Note: the PDK is modified. The flow below ran on ASAP7 with modified .lib files, in which the cells' delays, pin capacitances and power were randomly rescaled. The results are therefore not those of the original ASAP7. The other PDK files (.lef, .gds, wire RC) are unchanged.

[src/rtl/pipeline_hazard_ctrl.sv]
// rtl/pipeline_hazard_ctrl.sv - 5-stage pipeline RAW-hazard stall, redirect flush, debug halt/step and perf counters
module pipeline_hazard_ctrl #(
    parameter int WB_BYPASS = 1,
    parameter int CNT_W     = 32
) (
    input  logic             Clk,
    input  logic             Reset,
    input  logic [4:0]       id_rs,
    input  logic [4:0]       id_rt,
    input  logic             id_use_rs,
    input  logic             id_use_rt,
    input  logic [4:0]       e_rw,
    input  logic             e_regwr,
    input  logic [4:0]       m_rw,
    input  logic             m_regwr,
    input  logic [4:0]       w_rw,
    input  logic             w_regwe,
    input  logic             pcsrc,
    input  logic             dbg_halt,
    input  logic             dbg_step,
    output logic             pc_we,
    output logic             if_id_we,
    output logic             if_id_flush,
    output logic             id_ex_bubble,
    output logic             ex_mem_flush,
    output logic             halted,
    output logic [CNT_W-1:0] stall_cnt,
    output logic [CNT_W-1:0] flush_cnt
);

    localparam logic [1:0] ST_RUN    = 2'd0;
    localparam logic [1:0] ST_HALTED = 2'd1;
    localparam logic [1:0] ST_STEP   = 2'd2;

    localparam logic [CNT_W-1:0] CNT_MAX = {CNT_W{1'b1}};

    logic [1:0] state;
    logic [1:0] state_nxt;
    logic       advance;
    logic       hazard;
    logic       stall;
    logic       rs_hit;
    logic       rt_hit;

    // Register 0 is hardwired zero, so a writer to $0 never creates a dependency.
    function automatic logic src_hit(input logic [4:0] src, input logic use_src,
                                     input logic [4:0] er, input logic ew,
                                     input logic [4:0] mr, input logic mw,
                                     input logic [4:0] wr, input logic ww);
        logic hit;
        hit = ((src == er) && ew) || ((src == mr) && mw);
        if (WB_BYPASS == 0) begin
            hit = hit || ((src == wr) && ww);
        end
        return use_src && (src != 5'd0) && hit;
    endfunction

    always_comb begin
        rs_hit  = src_hit(id_rs, id_use_rs, e_rw, e_regwr, m_rw, m_regwr, w_rw, w_regwe);
        rt_hit  = src_hit(id_rt, id_use_rt, e_rw, e_regwr, m_rw, m_regwr, w_rw, w_regwe);
        hazard  = rs_hit || rt_hit;
        advance = (state == ST_RUN) || (state == ST_STEP);
        stall   = !pcsrc && advance && hazard;
        halted  = (state == ST_HALTED);
    end

    always_comb begin
        pc_we        = 1'b0;
        if_id_we     = 1'b0;
        if_id_flush  = 1'b0;
        id_ex_bubble = 1'b0;
        ex_mem_flush = 1'b0;
        if (pcsrc) begin
            // Redirect overrides everything: the ID instruction is wrong-path, so its hazard is moot.
            pc_we        = 1'b1;
            if_id_we     = 1'b1;
            if_id_flush  = 1'b1;
            id_ex_bubble = 1'b1;
            ex_mem_flush = 1'b1;
        end else if (stall) begin
            id_ex_bubble = 1'b1;
        end else if (advance) begin
            pc_we    = 1'b1;
            if_id_we = 1'b1;
        end else begin
            id_ex_bubble = 1'b1;
        end
    end

    always_comb begin
        state_nxt = state;
        case (state)
            ST_RUN:    if (dbg_halt) state_nxt = ST_HALTED;
            ST_HALTED: begin
                if (dbg_step) begin
                    state_nxt = ST_STEP;
                end else if (!dbg_halt) begin
                    state_nxt = ST_RUN;
                end
            end
            ST_STEP:   state_nxt = dbg_halt ? ST_HALTED : ST_RUN;
            default:   state_nxt = ST_RUN;
        endcase
    end

    always_ff @(posedge Clk) begin
        if (Reset) begin
            state     <= ST_RUN;
            stall_cnt <= '0;
            flush_cnt <= '0;
        end else begin
            state <= state_nxt;
            if (stall && (stall_cnt != CNT_MAX)) begin
                stall_cnt <= stall_cnt + 1'b1;
            end
            if (pcsrc && (flush_cnt != CNT_MAX)) begin
                flush_cnt <= flush_cnt + 1'b1;
            end
        end
    end

endmodule
[config.mk]
export PLATFORM = asap7
export DESIGN_NAME = pipeline_hazard_ctrl
export DESIGN_NICKNAME = d
export VERILOG_FILES = /design/src/rtl/pipeline_hazard_ctrl.sv
export SDC_FILE = /design/constraint.sdc
export NUM_CORES = 1
export LEC_CHECK = 0
export BUFFER_PORTS_ARGS = -buffer_cell BUFx3_ASAP7_75t_R
export CORE_MARGIN = 1.5
export CORE_UTILIZATION = 40
export CORNER = TC
export DETAILED_ROUTE_END_ITERATION = 8
export SLEW_MARGIN = 0
export SYNTH_ARGS = -nofsm -noshare
export SYNTH_HDL_FRONTEND = slang
export SYNTH_SLANG_ARGS = --single-unit
export TC_NLDM_LIB_FILES = /design/modified/asap7sc7p5t_AO_RVT_TT_nldm_211120.lib /design/modified/asap7sc7p5t_INVBUF_RVT_TT_nldm_220122.lib /design/modified/asap7sc7p5t_OA_RVT_TT_nldm_211120.lib /design/modified/asap7sc7p5t_SIMPLE_RVT_TT_nldm_211120.lib /design/modified/asap7sc7p5t_SEQ_RVT_TT_nldm_220123.lib
[constraint.sdc]
# times in ps, capacitances in fF
create_clock -name Clk -period 776 [get_ports Clk]
set_clock_uncertainty 5 [all_clocks]
set_input_delay 232.8 -clock Clk [delete_from_list [all_inputs] [get_ports Clk]]
set_output_delay 232.8 -clock Clk [all_outputs]
set_load 1 [all_outputs]
[asap7_excerpts/config.mk]
# From asap7/config.mk (excerpt)
# The design's config.mk overrides what is set with ?=.
export DONT_USE_CELLS          = *x1p*_ASAP7* *xp*_ASAP7*
export DONT_USE_CELLS          += SDF* ICG*
export IO_PLACER_H             ?= M4
export IO_PLACER_V             ?= M5
export MIN_ROUTING_LAYER       ?= M2
export MIN_CLK_ROUTING_LAYER   ?= M4
export MAX_ROUTING_LAYER       ?= M7
[asap7_excerpts/tech.lef]
# From asap7/lef/asap7_tech_1x_201209.lef (excerpt)
LAYER M2
  TYPE ROUTING ;
  DIRECTION HORIZONTAL ;
  WIDTH 0.018 ;
  PITCH 0.045 0.036 ;
END M2
LAYER M3
  TYPE ROUTING ;
  DIRECTION VERTICAL ;
  PITCH 0.036 ;
  WIDTH 0.018 ;
END M3
LAYER M4
  TYPE ROUTING ;
  DIRECTION HORIZONTAL ;
  PITCH 0.048 ;
  WIDTH 0.024 ;
END M4
LAYER M5
  TYPE ROUTING ;
  DIRECTION VERTICAL ;
  PITCH 0.048 ;
  WIDTH 0.024 ;
END M5
LAYER M6
  TYPE ROUTING ;
  DIRECTION HORIZONTAL ;
  PITCH 0.064 ;
  WIDTH 0.032 ;
END M6
LAYER M7
  TYPE ROUTING ;
  DIRECTION VERTICAL ;
  PITCH 0.064 ;
  WIDTH 0.032 ;
  TYPE ROUTING ;
  DIRECTION VERTICAL ;
END M7
# From asap7/lef/asap7sc7p5t_28_R_1x_220121a.lef (excerpt)
SITE asap7sc7p5t
  CLASS CORE ;
  SIZE 0.054 BY 0.270 ;
END asap7sc7p5t
[asap7_excerpts/setRC.tcl]
# From asap7/setRC.tcl (excerpt)
# Resistance in kohm and capacitance in fF, per um of wire. Final timing uses extracted values instead.
set_layer_rc -layer M2 -resistance 4.62311E-02 -capacitance 1.84542E-01
set_layer_rc -layer M3 -resistance 3.63251E-02 -capacitance 1.53955E-01
set_layer_rc -layer M4 -resistance 2.03083E-02 -capacitance 1.89434E-01
set_layer_rc -layer M5 -resistance 1.93005E-02 -capacitance 1.71593E-01
set_layer_rc -layer M6 -resistance 1.18619E-02 -capacitance 1.76146E-01
set_layer_rc -layer M7 -resistance 1.25311E-02 -capacitance 1.47030E-01
set_wire_rc -signal -resistance 3.23151E-02 -capacitance 1.73323E-01
set_wire_rc -clock -resistance 5.13971E-02 -capacitance 1.44549E-01
[asap7_excerpts/modified/cells.lib]
/* Modified .lib (not the original ASAP7 values) */
/* Excerpt of the modified library that the flow read. It holds, for a selection of cell families,
   the type with the most instances after synthesis (run 1). Some cells of the worst setup path
   after layout (run 1) are included. Delay tables are given for some arcs of that path, cut to the
   rows and columns near its slews and loads. Where several tables fit an arc's edges, the slowest
   sets its delay; tables that set no delay on this path are left out. The other tables are samples,
   cut to their first index points. Units and nominal conditions, the same in each file, are given
   once. Everything else is left out. */
/* /design/modified/asap7sc7p5t_AO_RVT_TT_nldm_211120.lib (modified) */
library (asap7sc7p5t_AO_RVT_TT_nldm_211120) {
  delay_model : table_lookup;
  capacitive_load_unit (1,ff);
  leakage_power_unit : "1pW";
  time_unit : "1ps";
  voltage_unit : "1V";
  nom_voltage : 0.7;
  lu_table_template (delay_template_7x7_x1) {
    variable_1 : input_net_transition;
    variable_2 : total_output_net_capacitance;
  }
  cell (AO21x1_ASAP7_75t_R) {
    area : 0.08748;
    leakage_power () {
      value : 150.453;
    }
    pin (Y) {
      direction : output;
      function : "(A1 * A2) + (B)";
      timing () {
        related_pin : "A1";
        timing_sense : positive_unate;
        timing_type : combinational;
        cell_rise (delay_template_7x7_x1) {
          index_1 ("5, 10, 20");
          index_2 ("0.72, 1.44, 2.88");
          values ( \
            "19.8576, 23.7552, 30.8374", \
            "21.1771, 25.0728, 32.1485", \
            "23.6008, 27.5006, 34.5908" \
          );
        }
      }
    }
    pin (A1) {
      direction : input;
      capacitance : 0.467061;
    }
    pin (A2) {
      direction : input;
      capacitance : 0.478817;
    }
    pin (B) {
      direction : input;
      capacitance : 0.479419;
    }
  }
}
/* /design/modified/asap7sc7p5t_INVBUF_RVT_TT_nldm_220122.lib (modified) */
library (asap7sc7p5t_INVBUF_RVT_TT_nldm_211120) {
  lu_table_template (delay_template_7x7_x1) {
    variable_1 : input_net_transition;
    variable_2 : total_output_net_capacitance;
  }
  power_lut_template (power_template_7x7_x1) {
    variable_1 : input_transition_time;
    variable_2 : total_output_net_capacitance;
  }
  cell (BUFx2_ASAP7_75t_R) {
    area : 0.0729;
    leakage_power () {
      value : 200.546;
    }
    pin (Y) {
      direction : output;
      function : "A";
    }
    pin (A) {
      direction : input;
      capacitance : 0.518251;
    }
  }
  cell (BUFx3_ASAP7_75t_R) {
    area : 0.08748;
    pin (Y) {
      direction : output;
      function : "A";
      timing () {
        related_pin : "A";
        timing_sense : positive_unate;
        timing_type : combinational;
        cell_fall (delay_template_7x7_x1) {
          index_1 ("5, 10");
          index_2 ("1.44, 2.88");
          values ( \
            "26.4568, 29.9981", \
            "29.1493, 32.7006" \
          );
        }
      }
    }
    pin (A) {
      direction : input;
      capacitance : 0.610702;
    }
  }
  cell (INVx1_ASAP7_75t_R) {
    area : 0.04374;
    leakage_power () {
      value : 62.9253;
    }
    pin (Y) {
      direction : output;
      function : "!A";
      timing () {
        related_pin : "A";
        timing_sense : negative_unate;
        timing_type : combinational;
        cell_rise (delay_template_7x7_x1) {
          index_1 ("5, 10");
          index_2 ("0.72, 1.44, 2.88");
          values ( \
            "6.28551, 8.95554, 14.1737", \
            "7.91642, 10.5705, 15.7547" \
          );
        }
      }
      internal_power () {
        related_pin : "A";
        rise_power (power_template_7x7_x1) {
          index_1 ("5, 10, 20");
          index_2 ("0.72, 1.44, 2.88");
          values ( \
            "0.0887505, 0.0910726, 0.0926414", \
            "0.084853, 0.0870437, 0.0877146", \
            "0.0834864, 0.0848713, 0.0876241" \
          );
        }
      }
    }
    pin (A) {
      direction : input;
      capacitance : 0.551736;
    }
  }
}
/* /design/modified/asap7sc7p5t_OA_RVT_TT_nldm_211120.lib (modified) */
library (asap7sc7p5t_OA_RVT_TT_nldm_211120) {
  lu_table_template (delay_template_7x7_x1) {
    variable_1 : input_net_transition;
    variable_2 : total_output_net_capacitance;
  }
  cell (OAI21x1_ASAP7_75t_R) {
    area : 0.11664;
    leakage_power () {
      value : 183.511;
    }
    pin (Y) {
      direction : output;
      function : "(!A1 * !A2) + (!B)";
      timing () {
        related_pin : "A1";
        timing_sense : negative_unate;
        timing_type : combinational;
        cell_fall (delay_template_7x7_x1) {
          index_1 ("10, 20, 40");
          index_2 ("2.88, 5.76");
          values ( \
            "15.2986, 23.6288", \
            "17.6548, 26.0935", \
            "21.5739, 30.7923" \
          );
        }
      }
    }
    pin (A1) {
      direction : input;
      capacitance : 1.23476;
    }
    pin (A2) {
      direction : input;
      capacitance : 1.05727;
    }
    pin (B) {
      direction : input;
      capacitance : 1.38827;
    }
  }
}
/* /design/modified/asap7sc7p5t_SIMPLE_RVT_TT_nldm_211120.lib (modified) */
library (asap7sc7p5t_SIMPLE_RVT_TT_nldm_211120) {
  lu_table_template (delay_template_7x7_x1) {
    variable_1 : input_net_transition;
    variable_2 : total_output_net_capacitance;
  }
  power_lut_template (power_template_7x7_x1) {
    variable_1 : input_transition_time;
    variable_2 : total_output_net_capacitance;
  }
  cell (AND3x1_ASAP7_75t_R) {
    area : 0.08748;
    leakage_power () {
      value : 187.414;
    }
    pin (Y) {
      direction : output;
      function : "(A * B * C)";
    }
    pin (A) {
      direction : input;
      capacitance : 0.566165;
    }
    pin (B) {
      direction : input;
      capacitance : 0.530894;
    }
    pin (C) {
      direction : input;
      capacitance : 0.530198;
    }
  }
  cell (AND5x1_ASAP7_75t_R) {
    area : 0.11664;
    pin (Y) {
      direction : output;
      function : "(A * B * C * D * E)";
      timing () {
        related_pin : "D";
        timing_sense : positive_unate;
        timing_type : combinational;
        cell_rise (delay_template_7x7_x1) {
          index_1 ("10, 20");
          index_2 ("5.76, 11.52, 23.04");
          values ( \
            "75.3261, 104.269, 160.43", \
            "77.5425, 106.498, 162.655" \
          );
        }
      }
    }
    pin (A) {
      direction : input;
      capacitance : 0.494836;
    }
    pin (B) {
      direction : input;
      capacitance : 0.448956;
    }
    pin (C) {
      direction : input;
      capacitance : 0.448065;
    }
    pin (D) {
      direction : input;
      capacitance : 0.449446;
    }
    pin (E) {
      direction : input;
      capacitance : 0.484823;
    }
  }
  cell (NAND2x1_ASAP7_75t_R) {
    area : 0.08748;
    leakage_power () {
      value : 133.204;
    }
    pin (Y) {
      direction : output;
      function : "(!A) + (!B)";
    }
    pin (A) {
      direction : input;
      capacitance : 1.11891;
    }
    pin (B) {
      direction : input;
      capacitance : 1.11907;
    }
  }
  cell (NAND3x1_ASAP7_75t_R) {
    area : 0.16038;
    pin (Y) {
      direction : output;
      function : "(!A) + (!B) + (!C)";
      timing () {
        related_pin : "C";
        timing_sense : negative_unate;
        timing_type : combinational;
        cell_rise (delay_template_7x7_x1) {
          index_1 ("10, 20, 40");
          index_2 ("0.72, 1.44, 2.88");
          values ( \
            "22.3798, 26.714, 34.998", \
            "27.5535, 31.6949, 40.0817", \
            "37.2729, 42.1515, 50.6145" \
          );
        }
      }
    }
    pin (A) {
      direction : input;
      capacitance : 1.46175;
    }
    pin (B) {
      direction : input;
      capacitance : 1.42417;
    }
    pin (C) {
      direction : input;
      capacitance : 1.36504;
    }
  }
  cell (NOR3x1_ASAP7_75t_R) {
    area : 0.16038;
    leakage_power () {
      value : 118.044;
    }
    pin (Y) {
      direction : output;
      function : "(!A * !B * !C)";
      timing () {
        related_pin : "A";
        timing_sense : negative_unate;
        timing_type : combinational;
        cell_rise (delay_template_7x7_x1) {
          index_1 ("5, 10");
          index_2 ("0.72, 1.44, 2.88");
          values ( \
            "9.71315, 12.8802, 19.032", \
            "11.1407, 14.3955, 20.5017" \
          );
        }
      }
    }
    pin (A) {
      direction : input;
      capacitance : 1.42111;
    }
    pin (B) {
      direction : input;
      capacitance : 1.38047;
    }
    pin (C) {
      direction : input;
      capacitance : 1.33402;
    }
  }
  cell (OR3x1_ASAP7_75t_R) {
    area : 0.08748;
    leakage_power () {
      value : 152.131;
    }
    pin (Y) {
      direction : output;
      function : "(A) + (B) + (C)";
      timing () {
        related_pin : "A";
        timing_sense : positive_unate;
        timing_type : combinational;
        cell_rise (delay_template_7x7_x1) {
          index_1 ("5, 10, 20");
          index_2 ("0.72, 1.44");
          values ( \
            "17.8283, 21.9291", \
            "20.0737, 24.1668", \
            "23.9262, 28.0292" \
          );
        }
      }
    }
    pin (A) {
      direction : input;
      capacitance : 0.461377;
    }
    pin (B) {
      direction : input;
      capacitance : 0.431388;
    }
    pin (C) {
      direction : input;
      capacitance : 0.431611;
    }
  }
  cell (XNOR2x2_ASAP7_75t_R) {
    area : 0.16038;
    leakage_power () {
      value : 487.266;
    }
    pin (Y) {
      direction : output;
      function : "(A * B) + (!A * !B)";
      timing () {
        related_pin : "B";
        timing_sense : negative_unate;
        timing_type : combinational;
        when : "!A";
        cell_rise (delay_template_7x7_x1) {
          index_1 ("5, 10, 20");
          index_2 ("1.44, 2.88");
          values ( \
            "34.9691, 39.0642", \
            "36.8744, 40.9421", \
            "40.5755, 44.674" \
          );
        }
      }
      internal_power () {
        related_pin : "B";
        when : "!A";
        rise_power (power_template_7x7_x1) {
          index_1 ("5, 10");
          index_2 ("1.44, 2.88, 5.76");
          values ( \
            "0.519072, 0.527381, 0.535545", \
            "0.514876, 0.52284, 0.530705" \
          );
        }
      }
    }
    pin (A) {
      direction : input;
      capacitance : 0.885116;
    }
    pin (B) {
      direction : input;
      capacitance : 0.855717;
    }
  }
}
/* /design/modified/asap7sc7p5t_SEQ_RVT_TT_nldm_220123.lib (modified) */
library (asap7sc7p5t_SEQ_RVT_TT_nldm_220123) {
  lu_table_template (delay_template_7x7) {
    variable_1 : input_net_transition;
    variable_2 : total_output_net_capacitance;
  }
  power_lut_template (passive_power_template_7x1) {
    variable_1 : input_transition_time;
  }
  cell (DFFHQNx1_ASAP7_75t_R) {
    area : 0.2916;
    leakage_power () {
      value : 551.369;
    }
    pin (QN) {
      direction : output;
      function : "IQN";
      timing () {
        related_pin : "CLK";
        timing_sense : non_unate;
        timing_type : rising_edge;
        cell_rise (delay_template_7x7) {
          index_1 ("5, 10, 20");
          index_2 ("0.72, 1.44");
          values ( \
            "77.8301, 85.9191", \
            "80.6948, 88.7929", \
            "86.1035, 94.204" \
          );
        }
      }
    }
    pin (CLK) {
      direction : input;
      capacitance : 0.536452;
      internal_power () {
        when : "(!D * !QN)";
        fall_power (passive_power_template_7x1) {
          index_1 ("5, 10");
          values ( \
            "0.556622, 0.553293" \
          );
        }
      }
    }
    pin (D) {
      direction : input;
      capacitance : 0.631469;
    }
    ff (IQN,IQNN) {
      clocked_on : "CLK";
      next_state : "!D";
    }
  }
}
Results with the modified .lib:
Use of the excerpt's cells after synthesis (run 1)
- instances and area (cell type ; count ; area of all instances (sq um)):
    INVx1 ; 75 ; 3.280
    DFFHQNx1 ; 66 ; 19.246
    AND3x1 ; 32 ; 2.799
    OR3x1 ; 30 ; 2.624
    XNOR2x2 ; 27 ; 4.330
    OAI21x1 ; 20 ; 2.333
    NAND2x1 ; 17 ; 1.487
    AO21x1 ; 14 ; 1.225
    BUFx2 ; 12 ; 0.875
    NOR3x1 ; 6 ; 0.962
    AND5x1 ; 3 ; 0.350
    BUFx3 ; 3 ; 0.262
    NAND3x1 ; 2 ; 0.321
    other types (22) ; 112 ; 13.122
    all cells ; 419 ; 53.217

Worst setup path after layout (run 1), arc by arc
Extracted parasitics: loads include the wires, and delays are computed at the effective capacitance, not at the whole load.
- path kind: input to output
- input arrival: 232.8 ps
- arc by arc (cell type ; pins ; transitions ; input wire delay (ps) ; input slew (ps) ; load (fF) ; cell delay (ps) ; output arrival (ps)):
    BUFx3 ; A to Y ; fall to fall ; 0.1 ; 0.2 ; 2.56 ; 26.5 ; 259.4
    XNOR2x2 ; B to Y ; fall to rise ; 0.3 ; 16.9 ; 0.56 ; 36.9 ; 296.6
    AND2x2 ; A to Y ; rise to rise ; 0.0 ; 10.8 ; 0.77 ; 23.8 ; 320.4
    AND5x1 ; D to Y ; rise to rise ; 0.1 ; 10.8 ; 1.28 ; 53.0 ; 373.5
    OAI21x1 ; A1 to Y ; rise to fall ; 0.1 ; 25.7 ; 3.38 ; 20.1 ; 393.6
    AND2x2 ; B to Y ; fall to fall ; 0.3 ; 27.6 ; 4.37 ; 39.8 ; 433.7
    NAND3x1 ; C to Y ; fall to rise ; 1.0 ; 25.6 ; 0.62 ; 29.7 ; 464.5
    BUFx3 ; A to Y ; rise to rise ; 0.0 ; 36.2 ; 1.34 ; 38.9 ; 503.4
- arrival time: 503.6 ps
- data required time: 538.2 ps
- path slack: 34.6 ps

Results with the modified .lib:
==> results.json, run 1 <==
{
  "route.detailed.drc": 0,
  "fin_crit_sh_pct": 95.5,
  "synth_common_cells": "INVx1, DFFHQNx1, AND3x1, OR3x1, XNOR2x2",
  "synth-xor-area-share_pct": 8.14,
  "tightest_slew_ps": 200,
  "cts_tree": "done",
  "place_hpwl_um": 882,
  "synth_top_area_cell": "DFFHQNx1",
  "grt_overflow": 0,
  "start_kind": "primary input",
  "maxSlewViolCount": 0,
  "r2r-start": "stall_cnt[3]",
  "ys_seq_elements": 66,
  "chipWidth_um": 14.5,
  "hp-class": "register to register",
  "cp-startpoint": "id_rt[1]",
  "m3_length_um": 503,
  "drtIter0Drc": 68,
  "cts_hold_buf": 0,
  "io_pins": 105,
  "yosysUniqueCellTypes": 35,
  "wl_m2_um": 472,
  "p_leak_nw": 109,
  "coreArea_um2": 130,
  "clk_pin_slew_worst_paths_ps": 36,
  "cp_max_fo": 5,
  "numClockSinks": 66,
  "rsz0062_at_grt": "no",
  "arrival_ps": 504,
  "track_usage_pct": 6.63,
  "finalHoldViolations": 0,
  "syn_nets": 454,
  "synth_seq_area_share_pct": 36.2,
  "maxCapViolations": 0,
  "grt_max_degree": 31,
  "max_freq_ghz": 1.35,
  "ff2ff_path_depth": 6,
  "rrSetupSlack_ps": 178,
  "relSlewSlack_pct": 37.6,
  "wl_per_cell_um": 1.88,
  "synth_fa_ha_area_share_pct": 0,
  "critical_path_required_ps": 538,
  "reg2reg_to": "stall_cnt[9]",
  "peakVddDrop_mv": 0.963,
  "cts_buffer_depth": 2,
  "finalCriticalPeriod_ps": 741,
  "synth_top_area_share_pct": 36.2,
  "synth_compound_area_share_pct": 17.3,
  "num-nets-final": 547,
  "row_count": 42,
  "grt_pass1_wl_mm": 1.80,
  "grt_pass1_vias": 3790,
  "cts_buffers": 9,
  "syn_inst": 419,
  "endpoint_kind": "primary output",
  "synth_comb_area_leader": "simple AND/OR/NAND/NOR gates",
  "area_growth_syn_to_layout_pct": 20.9,
  "cts_resized": 0,
  "initial_core_util_pct": 40.8,
  "gp_congestion": 0.534,
  "post-synth-top-count-cell": "INVx1",
  "worstPathCellList": "BUFx3 > XNOR2x2 > AND2x2 > AND5x1 > OAI21x1 > AND2x2 > NAND3x1 > BUFx3",
  "dr_wl_m4_um": 101,
  "avgSynthCellArea_um2": 0.127,
  "slowest_delay_ps": 53,
  "synth_ff_type": "DFFHQNx1",
  "ant_nets": 0,
  "wl_mm": 1.13,
  "final-setup-viol-count": 0,
  "slowest_stage": "AND5x1",
  "criticalPathCategory": "primary input to primary output",
  "num_vias": 3968,
  "async_flop_share_pct": 0,
  "powerDensity_nw_per_um2": 2760,
  "layout-drive-gt1-share_pct": 38.9,
  "yosys.area_share.simple_pct": 29.3,
  "crit_end": "id_ex_bubble",
  "clk_latency_ps": 106,
  "die_height_um": 14.5,
  "vias_per_cell": 6.60,
  "fin_hold_ws_ps": 84.8,
  "cts-root-buf": "BUFx4",
  "cts_max_level": 3,
  "portBuffers": 98,
  "setup_tns_ps": 0,
  "yosys_warnings": 1,
  "n_antenna_cell": 0,
  "dr.max_layer_used": "M5",
  "synth.cell_area_um2": 53.2,
  "drtPass1Iterations": 3,
  "dieArea_um2": 211,
  "status": "complete, no violations",
  "synth_area_leaders": "DFFHQNx1, XNOR2x2, INVx1",
  "postCtsSetupRepairBufs": 0
}
[flip-flops by register name (all words and copies together) (netlist names)]
name,flops
flush_cnt,32
state,2
stall_cnt,32
[cells by family after synthesis]
kind of cell / count (synthesis)
XOR/XNOR: 27
AND/OR/NAND/NOR: 157
AO/OA/AOI/OAI: 76
flip-flops: 66
buffers and inverters: 93
[power by group]
group          total (W)  leakage, nW  internal (W)  switching, W
clock          0.0000643         2.31     0.0000259     0.0000384
sequential     0.0000977         34.7     0.0000971   0.000000541
combinational  0.0000157         72.3    0.00000867    0.00000701
total           0.000178          109      0.000132     0.0000460
[final cells by class]
| class | instances | area, um2 |
|---|---|---|
| clock buffer | 11 | 1.12 |
| clock inverter | 5 | 0.321 |
| fill | 726 | 66.1 |
| inverter | 75 | 3.28 |
| multi-input combinational | 260 | 29.1 |
| sequential | 66 | 19.2 |
| tap | 84 | 2.45 |
| timing repair buffer | 100 | 8.81 |
[stage by stage]
step	util, %	setup slack (ps)	total power, W	area [um2]	cells
2_1_floorplan	-	61.5	0.000112	53.2	419
3_3_place_gp	48.2	35.2	0.000118	62.9	585
3_5_place_dp	48.2	33.2	0.000118	62.9	585
4_1_cts	49.3	33.2	0.000179	64.3	601
5_1_grt	49.3	24.1	0.000184	64.3	601
6_report	49.3	34.6	0.000178	64.3	601
[worst min-delay path by stage]
stage	start	depth (start not counted)	endpoint	slack (ps)
floorplan	stall_cnt[17]	1	stall_cnt[17]	81
global placement	stall_cnt[17]	1	stall_cnt[17]	85
detailed placement	stall_cnt[17]	1	stall_cnt[17]	86
CTS	stall_cnt[17]	1	stall_cnt[17]	85
global route	stall_cnt[17]	1	stall_cnt[17]	88
finish	stall_cnt[17]	1	stall_cnt[17]	85
[worst max-delay path, delay by kind of cell]
kind / cells / cell delay, ps
AO/OA/AOI/OAI: 1 / 20
XOR/XNOR: 1 / 37
AND/OR/NAND/NOR: 4 / 146
buffers and inverters: 2 / 65
[placed cells by master (no fill, tap or decap), types with 2 or more instances in the layout]
master and count:
BUFx3 99, INVx1 75, DFFHQNx1 66, AND3x1 32, OR3x1 30, XNOR2x2 27
OAI21x1 20, OR4x1 18, NAND2x1 17, AND2x2 14, AO21x1 14, OA211x2 13
OR2x2 12, BUFx4 11, OA21x2 10, OR5x1 9, AOI21x1 7, NOR3x1 6
NOR2x1 5, AND4x1 4, AOI221x1 4, INVx2 4, AND5x1 3, AO31x2 3
NAND3x1 2
[metal layers]
| metal | vias up | global-route usage, % |
|---|---|---|
| M1 | 1615 | - |
| M2 | 2098 | 14.8 |
| M3 | 199 | 12.1 |
| M4 | 56 | 2.95 |
| M5 | 0 | 2.74 |
| M6 | 0 | 0 |
| M7 | - | 0 |
(Power assumes the default switching activity.)
==> run 2, diff against run 1 <==
- CORE_ASPECT_RATIO: not set -> 0.75
Results with the modified .lib:
==> run 2 against run 1 <==
Sequential cell count stayed put; largest power group unchanged; first-iteration DRC count is 79% higher; cell area down 0.54%; combinational power about the same; clock-buffer cell count fell by 2; die area rose by 0.34%; total power shrank 0.36%; critical endpoint is now pc_we; sequential power about the same; utilization increased by 0.23 points.
==> results.json, run 2 (synthesis gave the netlist of run 1 again) <==
{
  "num-nets-final": 547,
  "numClockSinks": 66,
  "slowest_delay_ps": 53,
  "cp_max_fo": 5,
  "cts-root-buf": "BUFx4",
  "fin_area_um2": 64.0,
  "row_count": 36,
  "start_kind": "primary input",
  "final-setup-viol-count": 0,
  "max_freq_ghz": 1.35,
  "status": "complete, no violations",
  "regArea_um2": 19.2,
  "initial_core_util_pct": 41.2,
  "grt_overflow": 0,
  "maxSlewViolCount": 0,
  "place_hpwl_um": 906,
  "wl_mm": 1.15,
  "dpl_cell_area_um2": 62.5,
  "cts_buffer_depth": 2,
  "grt_pass1_wl_mm": 1.85,
  "peakVddDrop_mv": 1.30,
  "cts_resized": 0,
  "critical_path_required_ps": 538,
  "final_common_cell": "BUFx3",
  "clk_pin_slew_worst_paths_ps": 38,
  "ant_nets": 0,
  "reg_top3": "flush_cnt x32, stall_cnt x32, state x2",
  "drtIter0Drc": 122,
  "endpoint_kind": "primary output",
  "die_height_um": 13.0,
  "slowest_stage": "AND5x1",
  "n_antenna_cell": 0,
  "num_vias": 4025,
  "finalHoldViolations": 0,
  "hp-class": "register to register",
  "clk_latency_ps": 106,
  "wl_m2_um": 496,
  "grt_pass1_vias": 3782,
  "io_pins": 105,
  "rsz0062_at_grt": "no",
  "route.detailed.drc": 0,
  "coreArea_um2": 129,
  "dr_wl_m4_um": 143,
  "m3_length_um": 478,
  "worstPathCellList": "BUFx3 > XNOR2x2 > AND2x2 > AND5x1 > OAI21x1 > AND2x2 > AO21x1 > BUFx3",
  "chipWidth_um": 16.3,
  "dieArea_um2": 212,
  "grt_max_degree": 32,
  "area_growth_syn_to_layout_pct": 20.2,
  "track_usage_pct": 6.77,
  "cts_max_level": 3,
  "multiInputGateArea_um2": 29.1,
  "cp_num_buf_inv": 2,
  "maxCapViolations": 0,
  "portBuffers": 98,
  "criticalPathCategory": "primary input to primary output",
  "cts_tree": "done",
  "gp_congestion": 0.529,
  "cts_buffers": 9,
  "powerDensity_nw_per_um2": 2770,
  "final_cell_mix": "BUFx3, INVx1, DFFHQNx1",
  "cp_top_family": "simple AND/OR/NAND/NOR gates",
  "setup_tns_ps": 0,
  "cts_hold_buf": 0,
  "postCtsSetupRepairBufs": 0,
  "arrival_ps": 504,
  "vias_per_cell": 6.83,
  "p_leak_nw": 109,
  "drtPass1Iterations": 3,
  "fin_crit_sh_pct": 95.6,
  "relSlewSlack_pct": 37.3,
  "fillCellCount": 690,
  "layout-drive-gt1-share_pct": 38.9,
  "tightest_slew_ps": 201,
  "finalCriticalPeriod_ps": 742,
  "wl_per_cell_um": 1.96
}
==> run 2: cell type report <==
class                   instances  share of cell area, %
clock inverters                 7                  0.820
well taps                      72                   3.28
repair buffers                100                   13.8
clock buffers                   9                   1.44
flip-flops and latches         66                   30.1
multi-input cells             260                   45.5
inverters                      75                   5.13
==> run 2: worst paths after layout <==
check	start	cells past startpoint	endpoint	slack, ps
worst max-delay path	id_rt[4]	8	pc_we	34
worst min-delay path	stall_cnt[17]	1	stall_cnt[17]	84
worst max register to register	stall_cnt[3]	6	stall_cnt[9]	183
worst min register to register	stall_cnt[17]	1	stall_cnt[17]	84
==> run 2: power by group <==
| part | switching [W] | leakage [nW] | internal, W | total [W] |
|---|---|---|---|---|
| clock network | 0.0000407 | 2.27 | 0.0000229 | 0.0000636 |
| registers | 0.000000533 | 34.7 | 0.0000971 | 0.0000977 |
| logic | 0.00000712 | 72.3 | 0.00000866 | 0.0000158 |
==> run 2: metal layers <==
| metal | part of all wire, % | track usage [%] |
|---|---|---|
| M6 | 0 | 0 |
| M7 | 0 | 0 |
| M5 | 3.0 | 1.92 |
| M3 | 41 | 11.4 |
| M2 | 43 | 15.9 |
| M4 | 12 | 4.18 |
==> run 2: per-stage QoR <==
stage               setup slack (ps)  total power [W]  util, %  hold slack, ps  cells
detailed placement              34.1         0.000118     48.4            86.2    573
global placement                34.1         0.000118     48.4            86.2    573
CTS                             33.1         0.000179     49.6            85.4    589
finish                          33.8         0.000177     49.6            83.8    589
floorplan                       61.5         0.000112        -            80.9    419
global route                    23.7         0.000183     49.6            87.9    589
==> run 3, diff against run 2 <==
--- a/config.mk
+++ b/config.mk
@@ -12,4 +12,5 @@
 export CORNER = TC
 export DETAILED_ROUTE_END_ITERATION = 8
+export SKIP_CTS_REPAIR_TIMING = 1
 export SLEW_MARGIN = 0
 export SYNTH_ARGS = -nofsm -noshare
--- a/constraint.sdc
+++ b/constraint.sdc
@@ -4,3 +4,3 @@
 set_input_delay 232.8 -clock Clk [delete_from_list [all_inputs] [get_ports Clk]]
 set_output_delay 232.8 -clock Clk [all_outputs]
-set_load 1 [all_outputs]
+set_load 2 [all_outputs]
Results with the modified .lib:
==> run 3 against run 2 <==
Non-clock buffer count unchanged; utilization is 0.26 points higher; total power grew 2.2%; cell area grew 0.52%; register-to-register slack got worse by 9 ps; critical path type unchanged.
==> results.json, run 3 (synthesis gave the netlist of run 1 again) <==
{
  "status": "complete, no violations",
  "criticalPathCategory": "primary input to primary output",
  "chipWidth_um": 16.3,
  "area_growth_syn_to_layout_pct": 20.9,
  "cts_buffer_depth": 2,
  "die_height_um": 13.0,
  "powerDensity_nw_per_um2": 2820,
  "finalHoldViolations": 0,
  "slowest_stage": "AND5x1",
  "tightest_slew_ps": 208,
  "total_power_w": 0.000181,
  "portBuffers": 98,
  "slowest_delay_ps": 53,
  "layout-drive-gt1-share_pct": 38.9,
  "n_antenna_cell": 0,
  "cts_buffers": 9,
  "num-nets-final": 547,
  "setup_tns_ps": 0,
  "maxCapViolations": 0,
  "grt_max_degree": 30,
  "cts-root-buf": "BUFx4",
  "grt_overflow": 0,
  "cts_max_level": 3,
  "fin_hold_ws_ps": 84.6,
  "r2r-start": "stall_cnt[3]",
  "row_count": 36,
  "dieArea_um2": 212,
  "cts_tree": "done",
  "final_common_cell": "BUFx3",
  "rsz0062_at_grt": "no",
  "min_path_cells": 1,
  "gp_congestion": 0.531,
  "reg_top3": "flush_cnt x32, stall_cnt x32, state x2",
  "multiInputGateArea_um2": 29.1,
  "dpl_cell_area_um2": 62.5,
  "clk_pin_slew_worst_paths_ps": 43,
  "fillCellCount": 697,
  "grt_pass1_vias": 3798,
  "max_freq_ghz": 1.34,
  "reg2reg_to": "stall_cnt[22]",
  "wl_per_cell_um": 1.96,
  "coreArea_um2": 129,
  "min_from": "stall_cnt[17]",
  "maxSlewViolCount": 0,
  "regArea_um2": 19.2,
  "cp_max_fo": 5,
  "initial_core_util_pct": 41.2,
  "arrival_ps": 507,
  "route.detailed.drc": 0,
  "drtPass1Iterations": 4,
  "numClockSinks": 66,
  "start_kind": "primary input",
  "num_vias": 4011,
  "min_to": "stall_cnt[17]",
  "ff2ff_path_depth": 6,
  "final_cell_mix": "BUFx3, INVx1, DFFHQNx1",
  "p_leak_nw": 109,
  "relSlewSlack_pct": 34.9,
  "ant_nets": 0,
  "rrSetupSlack_ps": 174,
  "finalCriticalPeriod_ps": 745,
  "endpoint_kind": "primary output",
  "fin_cells": 589,
  "critical_path_required_ps": 538,
  "track_usage_pct": 6.79,
  "vias_per_cell": 6.81,
  "final-setup-viol-count": 0,
  "drtIter0Drc": 105,
  "io_pins": 105,
  "fin_area_um2": 64.3,
  "peakVddDrop_mv": 1.01,
  "hp-class": "register to register",
  "place_inst": 573,
  "fin_crit_sh_pct": 96.0,
  "wl_mm": 1.15,
  "grt_pass1_wl_mm": 1.86,
  "clk_latency_ps": 107,
  "place_hpwl_um": 907,
  "worstPathCellList": "BUFx3 > XNOR2x2 > AND2x2 > AND5x1 > OAI21x1 > AND2x2 > AO21x1 > BUFx3"
}
-- run 3: cell count changes in the layout (fill, tap and decap cells not counted), sizes merged --
cell and delta:
CKINVDC +1, INV -1
-- run 3: cell type report --
class	count	area share, %
Clock buffer	9	1.43
Clock inverter	7	1.34
Tap cell	72	3.26
Multi-Input combinational cell	260	45.3
Inverter	75	5.10
Sequential cell	66	29.9
Timing Repair Buffer	100	13.7
-- run 3: worst max path at each step --
| stage | cells after the start | start | endpoint |
|---|---|---|---|
| floorplan | 7 | m_rw[2] | pc_we |
| global placement | 8 | id_rt[1] | pc_we |
| detailed placement | 8 | id_rt[1] | pc_we |
| CTS | 8 | id_rt[1] | pc_we |
| global route | 8 | id_rt[1] | id_ex_bubble |
| finish | 8 | id_rt[1] | pc_we |
-- run 3: critical path: cells and delay by family --
family	cells	cell delay, ps
AO/OA/AOI/OAI	2	54
XOR/XNOR	1	37
buffers and inverters	2	65
AND/OR/NAND/NOR	3	116
-- run 3: metal layers --
| layer | GRT usage (%) | wire (um) |
|---|---|---|
| M7 | 0 | 0 |
| M6 | 0 | 0 |
| M5 | 2.02 | 39 |
| M4 | 3.92 | 135 |
| M3 | 11.7 | 476 |
| M2 | 15.8 | 503 |
-- run 3: report_power, final --
| group | internal (W) | switching (W) | leakage (nW) | total [W] |
|---|---|---|---|---|
| logic | 0.00000868 | 0.00000743 | 72.3 | 0.0000162 |
| clock network | 0.0000239 | 0.0000434 | 2.52 | 0.0000673 |
| registers | 0.0000971 | 0.000000515 | 34.7 | 0.0000976 |
-- run 3: through the flow --
step,setup WS [ps],util (%)
2_1_floorplan,48.7,-
3_3_place_gp,31.6,48.4
3_5_place_dp,31.3,48.4
4_1_cts,30.3,49.8
5_1_grt,20.3,49.8
6_report,31.2,49.8
